## src/rtl/systolic_tile_sequencer_if.sv

```systemverilog
// systolic_tile_sequencer_if: control/config/status bundle between a tile
// controller (master) and the systolic_tile_sequencer (slave).
// Every request output is a single-cycle strobe: a request is taken by the
// buffers in the cycle it is high, and there is no back-pressure on requests.
// The only flow control is the sequencer-side `stall` input, which holds off
// issue in the cycle it is high.
interface systolic_tile_sequencer_if #(
  parameter int OBUF_ADDR_WIDTH = 16,
  parameter int BBUF_ADDR_WIDTH = 16,
  parameter int LOOP_WIDTH      = 16
);
  logic                       start;
  logic                       stall;
  logic [LOOP_WIDTH-1:0]      cfg_num_rows;
  logic [LOOP_WIDTH-1:0]      cfg_num_passes;
  logic [OBUF_ADDR_WIDTH-1:0] cfg_obuf_base;
  logic [BBUF_ADDR_WIDTH-1:0] cfg_bias_base;
  logic                       busy;
  logic                       done;
  logic                       acc_clear;
  logic                       ibuf_read_req;
  logic                       bias_read_req;
  logic [BBUF_ADDR_WIDTH-1:0] bias_read_addr;
  logic                       bias_prev_sw;
  logic                       obuf_read_req;
  logic [OBUF_ADDR_WIDTH-1:0] obuf_read_addr;
  logic                       obuf_write_req;
  logic [OBUF_ADDR_WIDTH-1:0] obuf_write_addr;
  logic [31:0]                perf_stall_cycles;
  logic [31:0]                perf_hazard_cycles;

  modport master (
    output start, stall, cfg_num_rows, cfg_num_passes, cfg_obuf_base, cfg_bias_base,
    input  busy, done, acc_clear, ibuf_read_req, bias_read_req, bias_read_addr,
           bias_prev_sw, obuf_read_req, obuf_read_addr, obuf_write_req,
           obuf_write_addr, perf_stall_cycles, perf_hazard_cycles
  );

  modport slave (
    input  start, stall, cfg_num_rows, cfg_num_passes, cfg_obuf_base, cfg_bias_base,
    output busy, done, acc_clear, ibuf_read_req, bias_read_req, bias_read_addr,
           bias_prev_sw, obuf_read_req, obuf_read_addr, obuf_write_req,
           obuf_write_addr, perf_stall_cycles, perf_hazard_cycles
  );
endinterface

```

## src/rtl/systolic_tile_sequencer.sv

```systemverilog
// systolic_tile_sequencer: tile-level FSM driving the systolic_array datapath.
// Issues rows row-major over (pass, row); pass 0 takes bias, later passes read
// back obuf partial sums. A fixed-latency delay line produces obuf writes and
// an interlock blocks a pass-p read until the pass-(p-1) write has landed.
// Optional feature macro: SYS_SEQ_PERF_EN builds the stall/hazard perf counters.
module systolic_tile_sequencer #(
  parameter int OBUF_ADDR_WIDTH = 16,
  parameter int BBUF_ADDR_WIDTH = 16,
  parameter int LOOP_WIDTH      = 16,
  parameter int PIPE_LATENCY    = 10
) (
  input  logic                    clk,
  input  logic                    reset,
  systolic_tile_sequencer_if.slave bus,
  output logic [2:0]              o_dbg_state
);
  localparam int CW = 2 * LOOP_WIDTH;

  typedef enum logic [2:0] {S_IDLE, S_CLEAR, S_ISSUE, S_DRAIN, S_DONE} state_t;
  state_t r_state, w_next_state;

  logic [LOOP_WIDTH-1:0]      r_rows, r_passes, r_row, r_pass;
  logic [OBUF_ADDR_WIDTH-1:0] r_obuf_base;
  logic [BBUF_ADDR_WIDTH-1:0] r_bias_base;
  logic [CW-1:0]              r_issue_cnt, r_wr_cnt;
  logic [PIPE_LATENCY-1:0]    r_pipe_vld;
  logic [OBUF_ADDR_WIDTH-1:0] r_pipe_addr [PIPE_LATENCY];

  logic                       w_start_ok, w_zero_tile, w_hazard, w_issue;
  logic                       w_row_last, w_pass_last, w_last_issue;
  logic                       w_wr_now, w_drain_empty;
  logic [CW:0]                w_wr_plus_rows;
  logic [CW-1:0]              w_inflight;
  logic [OBUF_ADDR_WIDTH-1:0] w_obuf_row_addr;
  logic [BBUF_ADDR_WIDTH-1:0] w_bias_row_addr;

  assign w_zero_tile    = (bus.cfg_num_rows == '0) || (bus.cfg_num_passes == '0);
  // Issue i (pass >= 1) depends on write i-R: allowed once writes > i-R,
  // rearranged as writes + R > i so nothing underflows.
  assign w_wr_plus_rows = {1'b0, r_wr_cnt} + (CW+1)'(r_rows);
  assign w_hazard       = (r_pass != '0) && (w_wr_plus_rows <= {1'b0, r_issue_cnt});
  assign w_issue        = (r_state == S_ISSUE) && !bus.stall && !w_hazard;
  assign w_row_last     = (r_row == r_rows - LOOP_WIDTH'(1));
  assign w_pass_last    = (r_pass == r_passes - LOOP_WIDTH'(1));
  assign w_last_issue   = w_issue && w_row_last && w_pass_last;
  assign w_wr_now       = r_pipe_vld[PIPE_LATENCY-1];
  // Issues minus completed writes = rows still inside the delay line.
  assign w_inflight     = r_issue_cnt - r_wr_cnt;
  // Drain ends when the only outstanding write is the one leaving this cycle.
  assign w_drain_empty  = (w_inflight == CW'(w_wr_now));
  assign w_obuf_row_addr = r_obuf_base + OBUF_ADDR_WIDTH'(r_row);
  assign w_bias_row_addr = r_bias_base + BBUF_ADDR_WIDTH'(r_row);

  // Next-state logic; start is honoured only from IDLE.
  always_comb begin
    w_next_state = r_state;
    w_start_ok   = 1'b0;
    case (r_state)
      S_IDLE: begin
        if (bus.start) begin
          w_start_ok   = 1'b1;
          w_next_state = w_zero_tile ? S_DONE : S_CLEAR;
        end
      end
      S_CLEAR: w_next_state = S_ISSUE;
      S_ISSUE: if (w_last_issue) w_next_state = S_DRAIN;
      S_DRAIN: if (w_drain_empty) w_next_state = S_DONE;
      S_DONE:  w_next_state = S_IDLE;
      default: w_next_state = S_IDLE;
    endcase
  end

  // State register, latched tile config and row/pass/issue/write counters.
  always_ff @(posedge clk) begin
    if (reset) begin
      r_state     <= S_IDLE;
      r_rows      <= '0;
      r_passes    <= '0;
      r_obuf_base <= '0;
      r_bias_base <= '0;
      r_row       <= '0;
      r_pass      <= '0;
      r_issue_cnt <= '0;
      r_wr_cnt    <= '0;
    end else begin
      r_state <= w_next_state;
      if (w_start_ok) begin
        r_rows      <= bus.cfg_num_rows;
        r_passes    <= bus.cfg_num_passes;
        r_obuf_base <= bus.cfg_obuf_base;
        r_bias_base <= bus.cfg_bias_base;
        r_row       <= '0;
        r_pass      <= '0;
        r_issue_cnt <= '0;
        r_wr_cnt    <= '0;
      end else begin
        if (w_issue) begin
          r_issue_cnt <= r_issue_cnt + CW'(1);
          if (w_row_last) begin
            r_row  <= '0;
            r_pass <= r_pass + LOOP_WIDTH'(1);
          end else begin
            r_row  <= r_row + LOOP_WIDTH'(1);
          end
        end
        if (w_wr_now) r_wr_cnt <= r_wr_cnt + CW'(1);
      end
    end
  end

  // Write delay line: one slot per cycle of latency; shifts every cycle, ignores stall.
  always_ff @(posedge clk) begin
    if (reset) begin
      r_pipe_vld <= '0;
      for (int k = 0; k < PIPE_LATENCY; k++) r_pipe_addr[k] <= '0;
    end else begin
      r_pipe_vld     <= {r_pipe_vld[PIPE_LATENCY-2:0], w_issue};
      r_pipe_addr[0] <= w_issue ? w_obuf_row_addr : '0;
      for (int k = 1; k < PIPE_LATENCY; k++) r_pipe_addr[k] <= r_pipe_addr[k-1];
    end
  end

  assign o_dbg_state         = r_state;
  assign bus.busy            = (r_state == S_CLEAR) || (r_state == S_ISSUE) ||
                               (r_state == S_DRAIN) || (w_inflight != '0);
  assign bus.done            = (r_state == S_DONE);
  assign bus.acc_clear       = (r_state == S_CLEAR);
  assign bus.ibuf_read_req   = w_issue;
  assign bus.bias_read_req   = w_issue && (r_pass == '0);
  assign bus.bias_prev_sw    = w_issue && (r_pass == '0);
  assign bus.bias_read_addr  = (w_issue && (r_pass == '0)) ? w_bias_row_addr : '0;
  assign bus.obuf_read_req   = w_issue && (r_pass != '0);
  assign bus.obuf_read_addr  = (w_issue && (r_pass != '0)) ? w_obuf_row_addr : '0;
  assign bus.obuf_write_req  = w_wr_now;
  assign bus.obuf_write_addr = r_pipe_addr[PIPE_LATENCY-1];

`ifdef SYS_SEQ_PERF_EN
  logic [31:0] r_perf_stall, r_perf_hazard;

  // Saturating counts of ISSUE cycles lost to stall (priority) or interlock.
  always_ff @(posedge clk) begin
    if (reset || w_start_ok) begin
      r_perf_stall  <= '0;
      r_perf_hazard <= '0;
    end else if (r_state == S_ISSUE) begin
      if (bus.stall) begin
        if (r_perf_stall != '1) r_perf_stall <= r_perf_stall + 32'd1;
      end else if (w_hazard) begin
        if (r_perf_hazard != '1) r_perf_hazard <= r_perf_hazard + 32'd1;
      end
    end
  end

  assign bus.perf_stall_cycles  = r_perf_stall;
  assign bus.perf_hazard_cycles = r_perf_hazard;
`else
  assign bus.perf_stall_cycles  = '0;
  assign bus.perf_hazard_cycles = '0;
`endif
endmodule

```

## src/flat_wrapper.sv

```systemverilog
// flat-port wrapper written by rule: the top's interface ports become plain ports
module systolic_tile_sequencer_flat 
#(
  parameter int OBUF_ADDR_WIDTH = 16,
  parameter int BBUF_ADDR_WIDTH = 16,
  parameter int LOOP_WIDTH      = 16,
  parameter int PIPE_LATENCY    = 10
)
  (clk, reset, o_dbg_state, bus_start, bus_stall, bus_cfg_num_rows, bus_cfg_num_passes, bus_cfg_obuf_base, bus_cfg_bias_base, bus_busy, bus_done, bus_acc_clear, bus_ibuf_read_req, bus_bias_read_req, bus_bias_read_addr, bus_bias_prev_sw, bus_obuf_read_req, bus_obuf_read_addr, bus_obuf_write_req, bus_obuf_write_addr, bus_perf_stall_cycles, bus_perf_hazard_cycles);
  systolic_tile_sequencer_if #(.OBUF_ADDR_WIDTH(OBUF_ADDR_WIDTH), .BBUF_ADDR_WIDTH(BBUF_ADDR_WIDTH), .LOOP_WIDTH(LOOP_WIDTH)) bus_i ();
  input  logic clk;
  input  logic reset;
  output logic [2:0] o_dbg_state;
  input wire logic [$bits(bus_i.start)-1:0] bus_start;
  input wire logic [$bits(bus_i.stall)-1:0] bus_stall;
  input wire logic [$bits(bus_i.cfg_num_rows)-1:0] bus_cfg_num_rows;
  input wire logic [$bits(bus_i.cfg_num_passes)-1:0] bus_cfg_num_passes;
  input wire logic [$bits(bus_i.cfg_obuf_base)-1:0] bus_cfg_obuf_base;
  input wire logic [$bits(bus_i.cfg_bias_base)-1:0] bus_cfg_bias_base;
  output wire logic [$bits(bus_i.busy)-1:0] bus_busy;
  output wire logic [$bits(bus_i.done)-1:0] bus_done;
  output wire logic [$bits(bus_i.acc_clear)-1:0] bus_acc_clear;
  output wire logic [$bits(bus_i.ibuf_read_req)-1:0] bus_ibuf_read_req;
  output wire logic [$bits(bus_i.bias_read_req)-1:0] bus_bias_read_req;
  output wire logic [$bits(bus_i.bias_read_addr)-1:0] bus_bias_read_addr;
  output wire logic [$bits(bus_i.bias_prev_sw)-1:0] bus_bias_prev_sw;
  output wire logic [$bits(bus_i.obuf_read_req)-1:0] bus_obuf_read_req;
  output wire logic [$bits(bus_i.obuf_read_addr)-1:0] bus_obuf_read_addr;
  output wire logic [$bits(bus_i.obuf_write_req)-1:0] bus_obuf_write_req;
  output wire logic [$bits(bus_i.obuf_write_addr)-1:0] bus_obuf_write_addr;
  output wire logic [$bits(bus_i.perf_stall_cycles)-1:0] bus_perf_stall_cycles;
  output wire logic [$bits(bus_i.perf_hazard_cycles)-1:0] bus_perf_hazard_cycles;
  assign bus_i.start = bus_start;
  assign bus_i.stall = bus_stall;
  assign bus_i.cfg_num_rows = bus_cfg_num_rows;
  assign bus_i.cfg_num_passes = bus_cfg_num_passes;
  assign bus_i.cfg_obuf_base = bus_cfg_obuf_base;
  assign bus_i.cfg_bias_base = bus_cfg_bias_base;
  assign bus_busy = bus_i.busy;
  assign bus_done = bus_i.done;
  assign bus_acc_clear = bus_i.acc_clear;
  assign bus_ibuf_read_req = bus_i.ibuf_read_req;
  assign bus_bias_read_req = bus_i.bias_read_req;
  assign bus_bias_read_addr = bus_i.bias_read_addr;
  assign bus_bias_prev_sw = bus_i.bias_prev_sw;
  assign bus_obuf_read_req = bus_i.obuf_read_req;
  assign bus_obuf_read_addr = bus_i.obuf_read_addr;
  assign bus_obuf_write_req = bus_i.obuf_write_req;
  assign bus_obuf_write_addr = bus_i.obuf_write_addr;
  assign bus_perf_stall_cycles = bus_i.perf_stall_cycles;
  assign bus_perf_hazard_cycles = bus_i.perf_hazard_cycles;
  systolic_tile_sequencer #(.OBUF_ADDR_WIDTH(OBUF_ADDR_WIDTH), .BBUF_ADDR_WIDTH(BBUF_ADDR_WIDTH), .LOOP_WIDTH(LOOP_WIDTH), .PIPE_LATENCY(PIPE_LATENCY)) u_core (.clk(clk), .reset(reset), .bus(bus_i), .o_dbg_state(o_dbg_state));
endmodule
```

## config.mk

```make
export PLATFORM = asap7
export DESIGN_NAME = systolic_tile_sequencer_flat
export DESIGN_NICKNAME = d
export VERILOG_FILES = /design/src/rtl/systolic_tile_sequencer_if.sv /design/src/rtl/systolic_tile_sequencer.sv /design/src/flat_wrapper.sv
export SDC_FILE = /design/constraint.sdc
export NUM_CORES = 1
export LEC_CHECK = 0
export ABC_AREA = 1
export BUFFER_PORTS_ARGS = -buffer_cell BUFx2_ASAP7_75t_R
export CORE_AREA = 0.8 0.8 23.4 23.6
export CORNER = BC
export CTS_CLUSTER_DIAMETER = 25
export DETAILED_ROUTE_END_ITERATION = 6
export DIE_AREA = 0 0 24.2 24.4
export PLACE_DENSITY = 0.93
export SETUP_SLACK_MARGIN = 20.0
export SKIP_LAST_GASP = 1
export SLEW_MARGIN = 30
export SYNTH_ARGS = -nofsm -noshare
export SYNTH_HDL_FRONTEND = slang
export SYNTH_SLANG_ARGS = --single-unit
```

## constraint.sdc

```tcl
# times in ps, capacitances in fF
create_clock -name clk -period 490 [get_ports clk]
set_input_delay 0 -clock clk [delete_from_list [all_inputs] [get_ports clk]]
set_output_delay 0 -clock clk [all_outputs]
set_load 2 [all_outputs]
```

* Yosys cells after proc, flatten, opt, wreduce, memory -nomap -nowiden
Memories as Yosys holds them, arrays and structs flattened.
Cells that the tools add are included.
** Word-level totals
- Register bits after elaboration :: 173
- Memory bits (writable) :: 160
- Input port bits :: 68
- Output and inout bits :: 123
- Logic and storage cells :: 88
- Memories :: 1
** Memories
- u_core.r_pipe_addr :: depth 10, bits a word 16, read ports 10, clocked after memory_dff 0, write ports 10, line systolic_tile_sequencer.sv:27 : logic [OBUF_ADDR_WIDTH-1:0] r_pipe_addr [PIPE_LATENCY];
** Cells by class
- Add/sub/neg operators :: 10
- Order comparisons :: 1
- Equal/unequal tests :: 10
- Mux-type cells :: 24
- Bitwise operators :: 10
- Reduce and logical (&&, ||, !) cells :: 22
** Operator list (number)
- $mux W16 :: 14
- $add A32 B1 Y32 const B :: 2
- $logic_not A16 Y1 :: 3
- $add A32 B16 Y33 :: 1
- $le A33 B32 Y1 :: 1
- $add A16 B1 Y16 const B :: 2
- $add A16 B16 Y16 :: 2
- $eq A16 B16 Y1 :: 2
- $eq A32 B1 Y1 :: 1
- $reduce_bool A32 Y1 :: 1
- $sub A16 B1 Y16 const B :: 2
- $sub A32 B32 Y32 :: 1
- $reduce_bool A16 Y1 :: 1
- $mux W3 :: 4
- $pmux W3 S4 :: 1
- $or A1 B1 Y1 :: 10
- $logic_and A1 B1 Y1 :: 7
- $eq A3 B2 Y1 const B :: 2
- $mux W1 :: 5
- $logic_or A1 B1 Y1 :: 4
- $ne A2 B1 Y1 const B :: 2
- $eq A3 B1 Y1 const B :: 1
- $eq A3 B3 Y1 const B :: 1
- $logic_not A3 Y1 :: 1
- 5 further kinds :: 6

* Depth between registers and ports, before layout
Gate-level depths: netlist of the first run.
- Depth in word-level cells :: 9
- Mapped depth :: 26

* Worst setup path before layout of the first run
No wires, ideal clock.
- Path kind :: reg-to-reg
- Start :: register u_core.r_wr_cnt[0]
- End :: register u_core.r_row[4]
- Arrival :: 412.0 ps
- Setup slack :: 62.8 ps
- Stages on the path, launching flop included :: 25
- Path buffers :: 2
- Clock period less this slack :: 427.2 ps
- Cell sequence :: DFFHQNx1 > BUFx2 > NOR2x1 > INVx1 > FAx1 > INVx1 > NOR2x1 > OAI21x1 > OAI21x1 > AOI21x1 > OAI21x1 > NAND2x1 > NAND2x1 > XOR2x2 > NAND2x1 > NOR2x1 > NAND2x1 > NOR3x1 > OAI21x1 > NAND2x2 > BUFx12f > NAND2x1 > NOR2x1 > AOI21x1 > OA21x2
** On the way
- Longest elaborated chain between the ends :: 5
** RTL lines
- start, declared :: line systolic_tile_sequencer.sv:25 : logic [CW-1:0] r_issue_cnt, r_wr_cnt;
- start signal, assigned :: line systolic_tile_sequencer.sv:106 : if (w_wr_now) r_wr_cnt <= r_wr_cnt + CW'(1);
- $add A32 B16 Y33 :: line systolic_tile_sequencer.sv:40 : assign w_wr_plus_rows = {1'b0, r_wr_cnt} + (CW+1)'(r_rows);
- $le A33 B32 Y1 :: line systolic_tile_sequencer.sv:41 : assign w_hazard = (r_pass != '0) && (w_wr_plus_rows <= {1'b0, r_issue_cnt});
- $logic_and A1 B1 Y1 :: line systolic_tile_sequencer.sv:41
- $logic_not A1 Y1 :: line systolic_tile_sequencer.sv:42 : assign w_issue = (r_state == S_ISSUE) && !bus.stall && !w_hazard;
- $logic_and A1 B1 Y1 :: line systolic_tile_sequencer.sv:42
- end signal, assigned :: line systolic_tile_sequencer.sv:103 : r_row <= r_row + LOOP_WIDTH'(1);
- end, declared :: line systolic_tile_sequencer.sv:22 : logic [LOOP_WIDTH-1:0] r_rows, r_passes, r_row, r_pass;
No other way between the ends.
A chain may end at the register's enable or synchronous reset.

* Worst setup path after layout of the first run
- Start :: register u_core.r_obuf_base[0]
- End :: output bus_obuf_read_addr[15]
** On the way
- Longest elaborated chain between the ends :: 2
** RTL lines
- start, declared :: line systolic_tile_sequencer.sv:23 : logic [OBUF_ADDR_WIDTH-1:0] r_obuf_base;
- start signal, assigned :: line systolic_tile_sequencer.sv:90 : r_obuf_base <= bus.cfg_obuf_base;
- $add A16 B16 Y16 :: line systolic_tile_sequencer.sv:51 : assign w_obuf_row_addr = r_obuf_base + OBUF_ADDR_WIDTH'(r_row);
- $mux W16 :: line systolic_tile_sequencer.sv:133 : assign bus.obuf_read_addr = (w_issue && (r_pass != '0)) ? w_obuf_row_addr : '0;
- end, declared :: line flat_wrapper.sv:28 : output wire logic [$bits(bus_i.obuf_read_addr)-1:0] bus_obuf_read_addr;
No other way between the ends.

==> impl_results.md, run 1 <==
- Status: finished with violations
- Failing checks: negative setup slack
- Crit. path cell count: 22
- Int Pwr: 2.17 mW
- Crit path time final: 502 ps
- GRT Util Overall: 14.6%
- Die Y: 24.4 um
- Peak supply drop: 4.65 mV
- Slowest cell on crit path: DFFHQNx1
- Synthesis Warnings: 2
- First-pass GRT wire length: 11.1 mm
- Critical Path Max Stage Delay: 47 ps
- Worst rel slew slack: 44.7%
- Fill cells: 1921
- Final Hold Viols: 0
- Pre-antenna DRT Iters: 6
- Synth async-reset ratio: 0%
- Top-count cell post-synth: NOR2x1
- RSZ-0062 raised after global routing: true
- Pre-CTS setup slack: 17.5 ps
- Worst reg-to-reg path cell count: 23
- Seq pwr share: 37.5%
- Leading area contributor after synthesis: DFFHQNx1
- Most frequent cells after synthesis: NOR2x1, DFFHQNx1, INVx1
- Gp weighted congestion: 0.617
- Setup violators final: 2
- Simple-gate share of the synthesized area: 30.0%
- CP arrival: 502 ps
- Die area: 590 um2
- CTS Buf Count: 18
- Drt drc: 0
- Worst-Margin Slew: 177 ps
- Mapped Area: 308 um2
- Hold slack: 1.44 ps
- CP Cell Sequence: NOR2x1 -> FAx1 -> INVx1 -> FAx1 -> INVx1 -> FAx1 -> INVx1 -> OA21x2 -> AO21x1 -> NAND2x1 -> OA211x2 -> AO21x1 -> NOR2x1 -> OA22x2 -> NAND2x1 -> AOI22x1 -> FAx1 -> AO221x1 -> OA21x2 -> XOR2x2 -> NOR2x1 -> BUFx3
- Rows: 84
- Clock Path Buffers: 3
- Share of cells above drive strength 1: 36.8%
- Comb pwr share: 39.2%
- Post-synthesis adder-cell area fraction: 0.871%
- Yosys top cell area share: 31.5%
- Max FO, Critical Path: 3
- Length of routed wiring on M2: 2.18 mm
- Fmax achieved: 1990 MHz
- DPL Wire Length: 4.63 mm
- Largest net degree at the start of global routing: 108
- Hold depth: 6
- CTS tree: built
- Cells after Synth: 2546
- Clock Latency Late Sink: 69 ps
- Port Buf Inserts: 126
- Leak: 242 nW
- Switch Pwr: 1.15 mW
- WL M3: 4.23 mm
- Syn_area_per_cell: 0.121 um2
- Worst path top cell family by delay: compound AO/OA/AOI/OAI gates
- H-tree lvl count: 1
- Setup Skew: 7.79 ps
- # clock sinks: 333
- CP Class: flip-flop to output pin
- DIE WIDTH: 24.2 um
- Total of max-cap violations: 0
- Max Slew Vio Count: 0
- CTS root buf: BUFx8
- Ys flop type: DFFHQNx1
- CP Buf/Inv Count: 4
- Fin crit share: 103%
- Sw Share: 34.5%
- Most Frequent Cell on Critical Path: FAx1
- Vias in the first global route: 21900
- Req. time, crit path: 490 ps
- Area share of xor/xnor cells in the synthesized design: 9.58%
- Initial core utilization: 60.2%
- Core area: 512 um2
- Main combinational cell family by area after synthesis: simple AND/OR/NAND/NOR gates
- Post-synthesis compound-gate area fraction: 19.1%
- CP Capture Type: output pin
- Final ANT Viol Nets: 0
- WL M4: 1.01 mm
- Clock power frac: 23.3%
- Synth top area cells: DFFHQNx1, NOR2x1, NAND2x1, XOR2x2, AOI21x1
- Grt ovf: 0
- Drt initial violations: 547
- Clock-pin slew on the worst setup and hold paths: 21 ps
- Antenna cells: 0
- Area grow syn2layout: 14.2%
- Vias: 24200
- Unique masters post-synth: 41
- Final WL: 8.08 mm
- R2R Setup Slk: 20 ps
- Nets: 3055
- PwrDens: 9430 nW/um2
- Vias per cell: 7.66
- Setup WS post-layout: -12.4 ps
- Io pins: 191
- Hold WC Path Type: input pin to flip-flop
- Wire per inst: 2.56 um
- Sequential share of the synthesized area: 31.5%
- Startpoint Class: flip-flop
- Yosys reg bits: 333
-- repair_timing --
| item | 4_1_cts | 5_1_grt |
|---|---|---|
| endpoints found under the hold margin | 119 | 0 |
| hold buffers | 305 | 0 |
| gates resized for setup | 26 | 43 |
| pin swaps | 8 | 56 |
| cloned | 1 | 0 |
| setup buffers | 17 | 77 |
| setup endpoints to repair | 19 | 58 |
-- flip-flops by register name, summed over array words and instances (netlist names) --
name                cells
u_core.r_pipe_addr    160
u_core.r_issue_cnt     32
u_core.r_wr_cnt        32
u_core.r_bias_base     16
u_core.r_obuf_base     16
u_core.r_pass          16
u_core.r_passes        16
u_core.r_row           16
u_core.r_rows          16
u_core.r_pipe_vld      10
u_core.o_dbg_state      3
-- worst paths after layout --
path,startpoint,endpoint
min,bus_cfg_num_passes[5],u_core.r_passes[5]$_SDFFE_PP0P_
min reg2reg,u_core.r_pipe_addr[0][2]$_SDFF_PP0_,u_core.r_pipe_addr[0][18]$_SDFF_PP0_
max reg2reg,u_core.r_rows[1]$_SDFFE_PP0P_,u_core.r_pass[11]$_SDFFE_PP0P_
max,u_core.r_obuf_base[0]$_SDFFE_PP0P_,bus_obuf_read_addr[15]
-- logic make-up after synthesis --
kind of cell,after synthesis
simple gates,1003
flops,333
xor+xnor,184
compound gates,534
other cells,1
buf+inv,475
fa+ha+maj,16
-- layout make-up --
cell class                 count  area, um2  area share (%)
sequential                   333       97.5            27.7
timing repair buffer         547       42.5            12.1
multi-input combinational   1737        184            52.3
inverter                     277       12.4            3.52
clock inverter                 5      0.685           0.195
timing repair inverter         1     0.0875          0.0249
tie                           64       2.80           0.796
tap                          168       4.90            1.39
clock buffer                  24       6.91            1.96
-- placed cells by master (no fill, tap or decap), types with 12 or more instances in the layout --
cell type / count
OAI21x1: 110
INVx1: 264
NOR3x1: 13
NOR2x1: 419
DFFHQNx2: 28
AOI21x1: 142
OA21x2: 111
BUFx16f: 17
BUFx2: 416
XOR2x2: 121
AO21x1: 97
BUFx3: 121
XNOR2x2: 63
AND3x1: 108
NAND2x2: 12
NAND3x1: 27
DFFHQNx1: 305
NAND2x1: 263
AND2x2: 91
AND4x1: 19
TIELOx1: 64
OA211x2: 49
-- routing by layer --
layer	GRT usage [%]	up-vias	part of all wire, %
M1	-	8835	-
M7	0.622	-	0.73
M5	5.84	26	7.2
M3	33.3	2404	52
M4	3.43	557	13
M6	0.0324	20	0.17
M2	27.5	12300	27
-- metrics by stage --
stage	cell area, um2	TNS, ps	power, mW	utilization, %	instances
global route	352	-27.0	3.36	68.7	3156
floorplan	311	0	2.24	-	2609
CTS	343	0	3.18	67.1	3078
global placement	312	0	2.31	60.9	2726
finish	352	-13.4	3.32	68.7	3156
detailed placement	312	0	2.33	60.9	2726
-- power by group through the flow --
stage               clock network [mW]  registers [mW]  logic, mW
finish                           0.774            1.24       1.30
global route                     0.798            1.24       1.32
CTS                              0.766            1.24       1.17
detailed placement                   0            1.27       1.06
global placement                     0            1.27       1.04
floorplan                            0            1.23       1.01
-- worst register-to-register path, stage delays in order, from the launching register on --
cell      delay [ps]
DFFHQNx1          46
BUFx3             24
NAND2x1           15
AND2x2            20
AOI21x1           16
NOR2x1            23
OAI21x1           22
BUFx3             18
AND3x1            20
OAI21x1           11
NAND2x1           14
NOR2x1            14
NAND2x1           20
NOR2x1            15
NAND2x1           13
NOR2x1             9
AOI21x1           12
OAI21x1           19
BUFx3             21
AOI21x1           14
BUFx4f            28
AND3x1            37
OAI21x1           12
NOR2x1            14
Power figures use the tool's default switching activity.
==> inputs of run 2 (changes only) <==
--- a/config.mk
+++ b/config.mk
@@ -5,14 +5,14 @@
 export SDC_FILE = /design/constraint.sdc
 export NUM_CORES = 1
 export LEC_CHECK = 0
-export ABC_AREA = 1
+export ABC_AREA = 0
 export BUFFER_PORTS_ARGS = -buffer_cell BUFx2_ASAP7_75t_R
-export CORE_AREA = 0.8 0.8 23.4 23.6
+export CORE_AREA = 0.8 0.8 22.7 22.9
 export CORNER = BC
 export CTS_CLUSTER_DIAMETER = 25
 export DETAILED_ROUTE_END_ITERATION = 6
-export DIE_AREA = 0 0 24.2 24.4
-export PLACE_DENSITY = 0.93
+export DIE_AREA = 0 0 23.5 23.7
+export PLACE_DENSITY = 0.94
 export SETUP_SLACK_MARGIN = 20.0
 export SKIP_LAST_GASP = 1
 export SLEW_MARGIN = 30
==> impl_results.md, run 2 <==
- Design area: 330 um2
- Placed Area: 294 um2
- Final WL: 8.05 mm
- Slowest cell on crit path: DFFHQNx1
- Syn_area_per_cell: 0.131 um2
- CP arrival: 518 ps
- Setup Skew: 8.38 ps
- Drt initial violations: 761
- Gp weighted congestion: 0.630
- Max Slew Vio Count: 0
- Drt drc: 0
- Req. time, crit path: 490 ps
- Synth top area cells: DFFHQNx1, XNOR2x2, NOR2x1, BUFx2, OA211x2
- CTS root buf: BUFx8
- Fmax achieved: 1930 MHz
- Vias: 23600
- DPL Wire Length: 4.25 mm
- Peak supply drop: 7.02 mV
- CTS Buf Count: 18
- Synth async-reset ratio: 0%
- DIE WIDTH: 23.5 um
- CP Class: flip-flop to output pin
- Synthesis Warnings: 2
- Vias in the first global route: 20900
- Critical hold path startpoint: bus_cfg_num_passes[15]
- Yosys top cell area share: 33.5%
- Port Buf Inserts: 126
- Crit path time final: 518 ps
- Leading cell types in the layout, fill and taps excluded: BUFx2, DFFHQNx1, NOR2x1
- Yosys reg bits: 333
- Unique masters post-synth: 50
- First-pass GRT wire length: 10.9 mm
- Hold depth: 6
- Setup WS post-layout: -27.5 ps
- Pre-antenna DRT Iters: 4
- Leak: 229 nW
- Core area: 478 um2
- # clock sinks: 333
- Initial core utilization: 60.6%
- Final Hold Viols: 1
- Critical Path Max Stage Delay: 45 ps
- Failing checks: negative hold slack, negative setup slack
- CTS tree: built
- PwrDens: 7630 nW/um2
- Largest register FFs: 160
- CP Cell Sequence: NOR2x1 -> FAx1 -> INVx1 -> FAx1 -> INVx1 -> FAx1 -> MAJx2 -> MAJx2 -> MAJx2 -> MAJx2 -> MAJx2 -> MAJx2 -> MAJx2 -> MAJx2 -> INVx2 -> FAx1 -> BUFx3 -> XNOR2x2 -> XNOR2x2 -> NOR2x1 -> BUFx3
- Hold slack: -0.0141 ps
- Nets: 2661
- Total of max-cap violations: 0
- Antenna cells: 0
- Status: finished with violations
- Sequential share of the synthesized area: 33.5%
- Cells after Synth: 2210
- Mapped Area: 290 um2
- Setup violators final: 17
- Max FO, Critical Path: 2
- RSZ-0062 raised after global routing: true
- Vias per cell: 8.56
- H-tree lvl count: 1
- Most Frequent Cell on Critical Path: MAJx2
- GRT Util Overall: 15.0%
- Ys flop type: DFFHQNx1
- Worst rel slew slack: 35.1%
- Area grow syn2layout: 14.0%
- Largest reg by FF count: u_core.r_pipe_addr
- Startpoint Class: flip-flop
- Crit Reg-Reg Startpoint: u_core.r_rows[1]$_SDFFE_PP0P_
- Commonest non-fill, non-tap cell in the layout: BUFx2
- Rows: 81
- Biggest regs: u_core.r_pipe_addr (160), u_core.r_issue_cnt (32), u_core.r_wr_cnt (32)
- Clock-pin slew on the worst setup and hold paths: 18 ps
- Worst-Margin Slew: 208 ps
- Top-count cell post-synth: DFFHQNx1
- Worst reg-to-reg path cell count: 18
- Fin crit share: 106%
- Most frequent cells after synthesis: DFFHQNx1, NOR2x1, BUFx2
- Hold WC Path Type: input pin to flip-flop
- Wire per inst: 2.92 um
- Grt ovf: 0
- Die Y: 23.7 um
- Largest net degree at the start of global routing: 123
- Io pins: 191
- Clock Latency Late Sink: 72 ps
- Clock Path Buffers: 3
- Util after Layout: 69.0%
- CP Capture Type: output pin
- Die area: 557 um2
- Final ANT Viol Nets: 0
- Leading area contributor after synthesis: DFFHQNx1
- Share of cells above drive strength 1: 47.9%
- Worst setup startpoint: u_core.r_obuf_base[0]$_SDFFE_PP0P_
==> run 2: worst max-delay path, delay by kind of cell (launching register included) <==
kind / cells / cell delay, ps
adders and majority gates: 12 / 253
and+or+nand+nor: 2 / 25
xor gates and xnor gates: 2 / 48
DFF: 1 / 45
buffers and inverters: 5 / 70
==> run 2: logic make-up after synthesis <==
group	count (synthesis)	share of synthesized area (%)
AND/OR/NAND/NOR	808	25.5
flip-flops	333	33.5
adder cells (fa/ha/maj)	61	2.96
buffers and inverters	377	8.27
other	1	0.0151
AO/OA/AOI/OAI	422	18.2
XOR/XNOR	208	11.5
==> run 2: layer usage <==
metal	wire length, um	part of all wire (%)	GRT usage (%)
M5	538	6.7	5.13
M7	18	0.22	0.524
M6	7	0.087	0.0552
M3	4210	52	33.8
M2	2080	26	28.8
M4	1200	15	4.81
==> run 2: stage by stage <==
stage / TNS [ps] / total power, mW / worst slack (ps) / hold slack [ps] / instances
2_1_floorplan: 0 / 1.60 / 49.7 / 11.1 / 2273
3_3_place_gp: 0 / 1.63 / 32.8 / 22.5 / 2378
3_5_place_dp: 0 / 1.64 / 24.1 / 22.5 / 2378
4_1_cts: -5.48 / 2.44 / -4.87 / 0.0298 / 2721
5_1_grt: -222 / 2.55 / -36.2 / -1.76 / 2757
6_report: -141 / 2.52 / -27.5 / -0.0141 / 2757
==> run 2: layout make-up <==
cell class / count / area, um2
Multi-Input combinational cell: 1500 / 170
Timing Repair Buffer: 527 / 41.8
Fill cell: 1559 / 148
Clock inverter: 4 / 0.948
Tap cell: 162 / 4.72
Sequential cell: 333 / 97.2
Tie cell: 64 / 2.80
Timing Repair inverter: 1 / 0.0875
Clock buffer: 26 / 6.74
Inverter: 140 / 6.28
==> run 2: final timing paths <==
check | end | slack [ps]
max | bus_obuf_read_addr[13] | -28
min | u_core.r_passes[15]$_SDFFE_PP0P_ | -0.01
max reg2reg | u_core.r_issue_cnt[13]$_SDFFE_PP0P_ | 7
min reg2reg | u_core.r_pipe_addr[0][158]$_SDFF_PP0_ | 26
==> run 2: repair_timing <==
action | in CTS | in global routing
hold buffers | 291 | 6
gates resized for setup | 18 | 50
setup buffers | 20 | 25
pin swaps | 15 | 45
endpoints found under the setup margin | 18 | 22
endpoints found under the hold margin | 131 | 11
cloned | 2 | 2
==> run 2: report_power, final <==
group / switching, mW / internal (mW)
Clock: 0.384 / 0.393
Sequential: 0.0542 / 1.08
Combinational: 0.293 / 0.315
==> inputs of run 3 (changes only) <==
--- a/config.mk
+++ b/config.mk
@@ -10,9 +10,10 @@
 export CORE_AREA = 0.8 0.8 22.7 22.9
 export CORNER = BC
 export CTS_CLUSTER_DIAMETER = 25
+export CTS_CLUSTER_SIZE = 25
 export DETAILED_ROUTE_END_ITERATION = 6
 export DIE_AREA = 0 0 23.5 23.7
-export PLACE_DENSITY = 0.94
+export PLACE_DENSITY_LB_ADDON = 0.3
 export SETUP_SLACK_MARGIN = 20.0
 export SKIP_LAST_GASP = 1
 export SLEW_MARGIN = 30
==> impl_results.md, run 3 (synthesis gave the netlist of run 2 again) <==
- Failing checks: negative hold slack, negative setup slack
- Placed Area: 294 um2
- Worst rel slew slack: 35.9%
- Total of max-cap violations: 0
- H-tree lvl count: 1
- Final ANT Viol Nets: 0
- Setup Skew: 9.16 ps
- DPL Wire Length: 4.17 mm
- Worst-Margin Slew: 205 ps
- Leak: 225 nW
- Port Buf Inserts: 126
- CP Class: flip-flop to output pin
- Drt initial violations: 477
- Pre-antenna DRT Iters: 4
- RSZ-0062 raised after global routing: true
- Largest net degree at the start of global routing: 123
- Design area: 326 um2
- Wire per inst: 2.25 um
- Vias in the first global route: 19100
- Io pins: 191
- CTS root buf: BUFx8
- # clock sinks: 333
- CTS tree: built
- Antenna cells: 0
- Clock Path Buffers: 3
- Vias: 20900
- Die Y: 23.7 um
- GRT Util Overall: 12.8%
- Hold WC Path Type: input pin to flip-flop
- CP arrival: 499 ps
- Core area: 478 um2
- Vias per cell: 7.64
- Max FO, Critical Path: 2
- Area grow syn2layout: 12.5%
- Status: finished with violations
- Startpoint Class: flip-flop
- Biggest regs: u_core.r_pipe_addr (160), u_core.r_issue_cnt (32), u_core.r_wr_cnt (32)
- Share of cells above drive strength 1: 46.9%
- Initial core utilization: 60.6%
- Drt drc: 0
- Fill cells: 2175
- Gp weighted congestion: 0.604
- Clock Latency Late Sink: 70 ps
- Fin crit share: 102%
- Req. time, crit path: 490 ps
- Peak supply drop: 7.21 mV
- CP Capture Type: output pin
- Hold slack: -1.22 ps
- Final Hold Viols: 3
- Largest register FFs: 160
- Crit path time final: 499 ps
- Area of the multi-input gates: 169 um2
- Fmax achieved: 2000 MHz
- Reg area: 97.2 um2
- First-pass GRT wire length: 9.45 mm
- Clock-pin slew on the worst setup and hold paths: 14 ps
- Nets: 2650
- Max Slew Vio Count: 0
- Setup violators final: 2
- Final WL: 6.17 mm
- PwrDens: 7250 nW/um2
- Rows: 81
- Die area: 557 um2
- Leading cell types in the layout, fill and taps excluded: BUFx2, DFFHQNx1, NOR2x1
- Setup WS post-layout: -9.27 ps
- DIE WIDTH: 23.5 um
- CTS Buf Count: 17
- Grt ovf: 0
- Total power: 2.36 mW
- Largest reg by FF count: u_core.r_pipe_addr
- Commonest non-fill, non-tap cell in the layout: BUFx2
## run 3: changes by cell type in the layout (fill, tap and decap cells not counted), sizes merged
cell / delta
INV: -2
BUF: -17
CKINVDC: -1
OA21: -1
## run 3: area by class of cell
| class | instances | share of cell area [%] |
|---|---|---|
| multi-input combinational | 1499 | 51.8 |
| inverter | 140 | 1.92 |
| clock inverter | 2 | 0.170 |
| tap | 162 | 1.45 |
| sequential | 333 | 29.8 |
| tie | 64 | 0.859 |
| clock buffer | 17 | 1.54 |
| timing repair buffer | 519 | 12.5 |
## run 3: through the flow
stage / util (%) / instances / hold WS (ps) / setup TNS [ps] / setup slack [ps]
3_3_place_gp: 61.4 / 2376 / 22.4 / 0 / 31.2
2_1_floorplan: - / 2273 / 11.1 / 0 / 49.7
5_1_grt: 68.1 / 2736 / 1.94 / -55.0 / -24.5
6_report: 68.1 / 2736 / -1.22 / -18.4 / -9.27
4_1_cts: 67.7 / 2720 / 0.135 / -5.09 / -4.15
3_5_place_dp: 61.4 / 2376 / 22.5 / 0 / 25.0
## run 3: critical path, stage by stage, from the launching register on
cell and delay [ps]:
DFFHQNx1 41, NOR2x1 14, FAx1 14, INVx1 13
FAx1 16, INVx1 14, FAx1 21, MAJx2 26
MAJx2 22, MAJx2 22, MAJx2 22, MAJx2 21
MAJx2 22, MAJx2 21, MAJx2 22, INVx2 8
FAx1 18, BUFx3 19, XNOR2x2 21, XNOR2x2 27
NOR2x1 9, BUFx3 14
## run 3: worst paths after layout
path	endpoint	slack, ps	start	depth (start not counted)
max	bus_obuf_read_addr[13]	-9	u_core.r_row[0]$_SDFFE_PP0P_	21
min	u_core.r_pipe_addr[0][110]$_SDFF_PP0_	-1	reset	4
max reg2reg	u_core.r_issue_cnt[2]$_SDFFE_PP0P_	29	u_core.r_wr_cnt[1]$_SDFFE_PP0P_	19
min reg2reg	u_core.r_pipe_addr[0][16]$_SDFF_PP0_	27	u_core.r_pipe_addr[0][0]$_SDFF_PP0_	1
## run 3: what timing repair did
action | CTS | global route
resized for setup | 15 | 17
hold buffers | 297 | 1
hold endpoints to repair | 132 | 1
endpoints found under the setup margin | 18 | 20
gates cloned | 1 | 0
setup buffers | 27 | 13
pin swaps | 13 | 14
## run 3: where the power goes
group,total [mW],internal [mW],switching (mW)
Sequential,1.13,1.08,0.0488
Clock,0.647,0.297,0.350
Combinational,0.584,0.318,0.265
## run 3: layer usage
metal / GRT usage, % / vias up / share of wire (%) / wire, um
M4: 2.49 / 209 / 10 / 630
M7: 0 / - / 0 / 0
M6: 0 / 0 / 0 / 0
M2: 27.9 / 11200 / 34 / 2120
M1: - / 8060 / - / -
M5: 2.88 / 0 / 3.4 / 207
M3: 28.5 / 1374 / 52 / 3210
